`src/rtl/mem_port_arbiter.sv`:
```
// Shares one memory port between instruction fetch (I) and load/store (D), D first.
// Define MEM_ARB_STARVE_GUARD_EN to force an I grant after STARVE_LIMIT D grants with I waiting.
module mem_port_arbiter #(
   parameter int ADDR_W       = 32,
   parameter int DATA_W       = 32,
   parameter int STARVE_LIMIT = 4
) (
   input  logic              clock,
   input  logic              reset,
   input  logic              i_req,
   input  logic [ADDR_W-1:0] i_addr,
   output logic              i_gnt,
   output logic              i_rvalid,
   output logic [DATA_W-1:0] i_rdata,
   input  logic              d_req,
   input  logic              d_we,
   input  logic [ADDR_W-1:0] d_addr,
   input  logic [DATA_W-1:0] d_wdata,
   output logic              d_gnt,
   output logic              d_rvalid,
   output logic [DATA_W-1:0] d_rdata,
   output logic              mem_req,
   output logic              mem_we,
   output logic [ADDR_W-1:0] mem_addr,
   output logic [DATA_W-1:0] mem_wdata,
   input  logic              mem_ready,
   input  logic [DATA_W-1:0] mem_rdata,
   output logic              busy
);

   typedef enum logic [1:0] {
      IDLE   = 2'd0,
      BUSY_I = 2'd1,
      BUSY_D = 2'd2
   } state_t;

   state_t state_r;
   logic   qi_s;
   logic   qd_s;
   logic   arb_s;
   logic   force_i_s;
   logic   pick_d_s;
   logic   pick_i_s;

   if (STARVE_LIMIT < 1 || STARVE_LIMIT > 15) begin : g_bad_limit
      $error("mem_port_arbiter: STARVE_LIMIT must be 1..15");
   end

   // Qualified requests and arbitration decision; a req seen alongside its gnt is already taken.
   always_comb begin
      qi_s     = i_req & ~i_gnt;
      qd_s     = d_req & ~d_gnt;
      arb_s    = (state_r == IDLE) | mem_ready;
      pick_d_s = qd_s & ~force_i_s;
      pick_i_s = qi_s & ~pick_d_s;
   end

`ifdef MEM_ARB_STARVE_GUARD_EN
   localparam logic [3:0] LIMIT = 4'(STARVE_LIMIT);
   logic [3:0] starve_cnt_r;

   assign force_i_s = qi_s & (starve_cnt_r == LIMIT);

   // Counts D grants made while I waits; saturates at the limit.
   always_ff @(posedge clock or posedge reset) begin
      if (reset) begin
         starve_cnt_r <= 4'd0;
      end else if (arb_s) begin
         if (!qi_s || pick_i_s) begin
            starve_cnt_r <= 4'd0;
         end else if (pick_d_s && (starve_cnt_r != LIMIT)) begin
            starve_cnt_r <= starve_cnt_r + 4'd1;
         end else begin
            starve_cnt_r <= starve_cnt_r;
         end
      end else begin
         starve_cnt_r <= starve_cnt_r;
      end
   end
`else
   assign force_i_s = 1'b0;
`endif

   // Transaction FSM: completes the current access and re-arbitrates on the same edge.
   always_ff @(posedge clock or posedge reset) begin
      if (reset) begin
         state_r   <= IDLE;
         busy      <= 1'b0;
         i_gnt     <= 1'b0;
         d_gnt     <= 1'b0;
         i_rvalid  <= 1'b0;
         d_rvalid  <= 1'b0;
         i_rdata   <= '0;
         d_rdata   <= '0;
         mem_req   <= 1'b0;
         mem_we    <= 1'b0;
         mem_addr  <= '0;
         mem_wdata <= '0;
      end else begin
         i_gnt    <= 1'b0;
         d_gnt    <= 1'b0;
         i_rvalid <= 1'b0;
         d_rvalid <= 1'b0;
         case (state_r)
            BUSY_I: begin
               if (mem_ready) begin
                  i_rvalid <= 1'b1;
                  i_rdata  <= mem_rdata;
               end
            end
            BUSY_D: begin
               if (mem_ready) begin
                  d_rvalid <= 1'b1;
                  if (!mem_we) begin
                     d_rdata <= mem_rdata;
                  end
               end
            end
            default: begin
            end
         endcase
         if (arb_s) begin
            if (pick_d_s) begin
               mem_addr  <= d_addr;
               mem_we    <= d_we;
               mem_wdata <= d_wdata;
               mem_req   <= 1'b1;
               d_gnt     <= 1'b1;
               busy      <= 1'b1;
               state_r   <= BUSY_D;
            end else if (pick_i_s) begin
               mem_addr  <= i_addr;
               mem_we    <= 1'b0;
               mem_req   <= 1'b1;
               i_gnt     <= 1'b1;
               busy      <= 1'b1;
               state_r   <= BUSY_I;
            end else begin
               mem_req   <= 1'b0;
               mem_we    <= 1'b0;
               busy      <= 1'b0;
               state_r   <= IDLE;
            end
         end
      end
   end

endmodule

```
`config.mk`:
```
export PLATFORM = ihp-sg13g2
export DESIGN_NAME = mem_port_arbiter
export DESIGN_NICKNAME = d
export VERILOG_FILES = /design/src/rtl/mem_port_arbiter.sv
export SDC_FILE = /design/constraint.sdc
export NUM_CORES = 1
export LEC_CHECK = 0
export BUFFER_PORTS_ARGS = -buffer_cell sg13g2_buf_4
export CAP_MARGIN = 20
export CORE_MARGIN = 20
export CORE_UTILIZATION = 52
export DETAILED_ROUTE_END_ITERATION = 6
export PLACE_DENSITY = 0.95
export SLEW_MARGIN = 20
export SYNTH_ARGS = -nofsm -noshare
export SYNTH_HDL_FRONTEND = slang
export SYNTH_SLANG_ARGS = --single-unit
export TNS_END_PERCENT = 20
```
`constraint.sdc`:
```
create_clock -name clock -period 10.5 [get_ports clock]
set_clock_uncertainty 0.2 [all_clocks]
set_input_delay 2.1 -clock clock [delete_from_list [all_inputs] [get_ports clock]]
set_output_delay 2.1 -clock clock [all_outputs]
set_load 0.1 [all_outputs]
```
==> impl_metrics.tcl <==
set metrics [dict create \
    status "finished with violations" \
    violations "max-fanout violations" \
    drc 0 \
    synth_comb_area_leader "multiplexers" \
    vias 3977 \
    p_leak_nw 410 \
    hold_end "d_rvalid" \
    comb_power_share_pct 39.2 \
    htree_num_levels 5 \
    yosys.area_share.simple_pct 1.10 \
    clock-sinks 136 \
    dp_hpwl_um 20800 \
    crit_buf_inv 7 \
    switchingPower_mw 1.04 \
    synthMuxAreaShare_pct 29.2 \
    grt_pass1_vias 4497 \
    numPortBuffers 268 \
    finalSetupViolCount 0 \
    tns_ns 0 \
    synth_cells 337 \
    fp-row-count 36 \
    dr.pass1.iters 4 \
    cp-end-kind "async pin" \
    insertion_delay_ns 0.36 \
    worstRegToRegCells 6 \
    r2r_end "mem_wdata[28]" \
    switching_share_pct 37.9 \
    ant_nets 0 \
    start_util_pct 53.4 \
    cts.clk_slew.worst_paths_ns 0.02 \
    nets 813 \
    regToRegSetupSlack_ns 8.82 \
    crit_path_start_kind "input pin" \
    grt_max_degree 17 \
    synth_area_mm2 0.0101 \
    worst_pin_slew_ns 0.473 \
    core_area_mm2 0.0189 \
    ir_worst_vdd_uv 2200 \
    tap_cells 0 \
    yosysTopAreaCellShare_pct 65.9 \
    intPower_mw 1.71 \
    layout-drive-gt1-share_pct 47.4 \
    maxCapViolCount 0 \
    cts_setup_buffers 0 \
    slew_headroom_pct 81.1 \
    drv_fanout 1 \
    hold_buffers 0 \
    cp_top_family "buffers and inverters" \
    hold_viol 0 \
    synth_nets 471 \
    final_design_area_no_fill_mm2 0.0155 \
    crit_path_cell_trace "buf_4 -> inv_1 -> buf_1 -> buf_1 -> buf_1 -> buf_1 -> buf_1" \
    via_per_inst 5.81 \
    grt_pass1_wl_um 39000 \
    routedWlPerCell_um 40.1 \
    cts-root-buf "buf_8" \
    seq_area_frac_synth_pct 65.9 \
    pwr-share-seq_pct 37.3 \
    powerDensity_mw_per_mm2 177 \
    synth.most_common_cell "mux2_1" \
    critPathMaxStageDelay_ns 0.25 \
    synth_warnings 1 \
    fmax_ghz 0.283 \
    grt_setup_unrepaired "false" \
    worst_ep_arrival_time_ns 3.52 \
    fillers 550 \
    grt_usage_pct 11.4 \
    synth_xor_area_share_pct 0 \
    syn_to_final_growth_pct 53.9 \
    holdPathStages 1 \
    n_antenna_cell 0 \
    required_ns 10.48 \
    drtIter0Drc 171 \
    place.gp.congestion 0.615 \
    synth.distinct_cells 20 \
    yosys.area.top_type "dfrbpq_1" \
    synth_ff_type "dfrbpq_1" \
    final_core_utilization_pct 82.1 \
    crit_top_cell "buf_1" \
    synth_compound_area_share_pct 0.646 \
    slew_violations 0 \
    fp.dieW_um 179 \
    hold_class "register to register" \
    crit_type "input pin to async pin" \
    fin_crit_ns 3.54 \
    wirelength_um 27400 \
    clkPwrFrac_pct 23.4 \
    avgSynthCellArea_um2 30.0 \
    synth_commonest_cells "158 x mux2_1, 136 x dfrbpq_1, 9 x buf_8, 8 x buf_2" \
    synthTopCellsByArea "dfrbpq_1 66%, mux2_1 28%, buf_8 2.1%" \
    hp-start "state_r[0]" \
    place_area_mm2 0.0140 \
    fin_crit_sh_pct 33.7 \
    cp_slowest_cell "buf_1" \
    die_h_um 179 \
    antenna_found_initial 0 \
    worstReg2RegStart "state_r[0]" \
    cts_buffers 49 \
    die-area_mm2 0.0322 \
    io_pins 269 \
    grt_overflow_total 0 \
    ys_seq_elements 136 \
    cts_tree "built" \
    clockBufferDepth 3 \
    ctsResizeCount 0 \
    crit_fanout 8 \
]
## flip-flops by register name, indices dropped and copies added (netlist names)
signal     flops
mem_wdata     32
d_gnt          1
i_rdata       32
state_r        2
i_gnt          1
i_rvalid       1
d_rdata       32
busy           1
mem_addr      32
d_rvalid       1
mem_we         1
## how the worst max path moves through the flow
stage / startpoint / to / slack [ns] / cells after the start
finish: reset / mem_wdata[10] / 6.96 / 7
global route: reset / mem_wdata[10] / 6.83 / 7
CTS: reset / mem_wdata[10] / 6.96 / 7
detailed placement: reset / mem_wdata[14] / 6.63 / 7
global placement: reset / mem_wdata[12] / 6.72 / 7
floorplan: reset / busy / 5.67 / 1
## metrics by stage
step / worst slack [ns] / hold WS, ns / cells / power, mW
after floorplan: 5.67 / 0.0782 / 337 / 1.78
after global placement: 6.72 / 0.0939 / 628 / 2.08
after detailed placement: 6.63 / 0.105 / 628 / 2.10
after CTS: 6.96 / 0.119 / 685 / 2.76
after global routing: 6.83 / 0.127 / 685 / 2.82
final: 6.96 / 0.114 / 685 / 2.75
## power by group through the flow
stage / Sequential, mW / Combinational (mW) / Clock, mW
after floorplan: 1.63 / 0.154 / 0
after global placement: 1.02 / 1.06 / 0
after detailed placement: 1.02 / 1.07 / 0
after CTS: 1.03 / 1.09 / 0.647
after global routing: 1.04 / 1.11 / 0.673
final: 1.03 / 1.08 / 0.645
## cells in the final DEF, fill, tap and decap left out, types with 2 or more instances in the layout
master / netlist / routed
buf_1: 2 / 42
dfrbpq_1: 136 / 136
buf_16: 0 / 16
mux2_2: 4 / 4
buf_8: 9 / 33
nand2_1: 3 / 3
a21o_1: 2 / 2
mux2_1: 158 / 158
inv_1: 4 / 12
buf_4: 0 / 268
## layout make-up
class,instances,area (µm²),area share [%]
inverter,4,21.8,0.140
clock inverter,8,43.5,0.280
sequential,136,6660,42.8
clock buffer,49,1500,9.67
timing repair buffer,310,4190,27.0
multi-input combinational,178,3120,20.1
## cells by family (layout without fill, tap and decap cells)
| group | Yosys count | in the layout |
|---|---|---|
| multiplexers | 162 | 162 |
| AO/OA/AOI/OAI | 5 | 5 |
| buffers and inverters | 23 | 371 |
| AND/OR/NAND/NOR | 11 | 11 |
| flip-flops | 136 | 136 |
## worst register-to-register path, delay by kind of cell (launching register included)
kind	cells	stage delay, ns
buf+inv	3	0.60
mux	1	0.23
flops	1	0.21
simple gates	1	0.18
compound gates	1	0.15
## routing by layer
| layer | global-route usage [%] | routed length (µm) | share of wire, % |
|---|---|---|---|
| Metal2 | 28.4 | 14700 | 53 |
| Metal3 | 17.9 | 12300 | 45 |
| Metal4 | 0.384 | 504 | 1.8 |
| Metal5 | 0 | 0 | 0 |
Note: power is estimated with default switching activity, not from simulation.
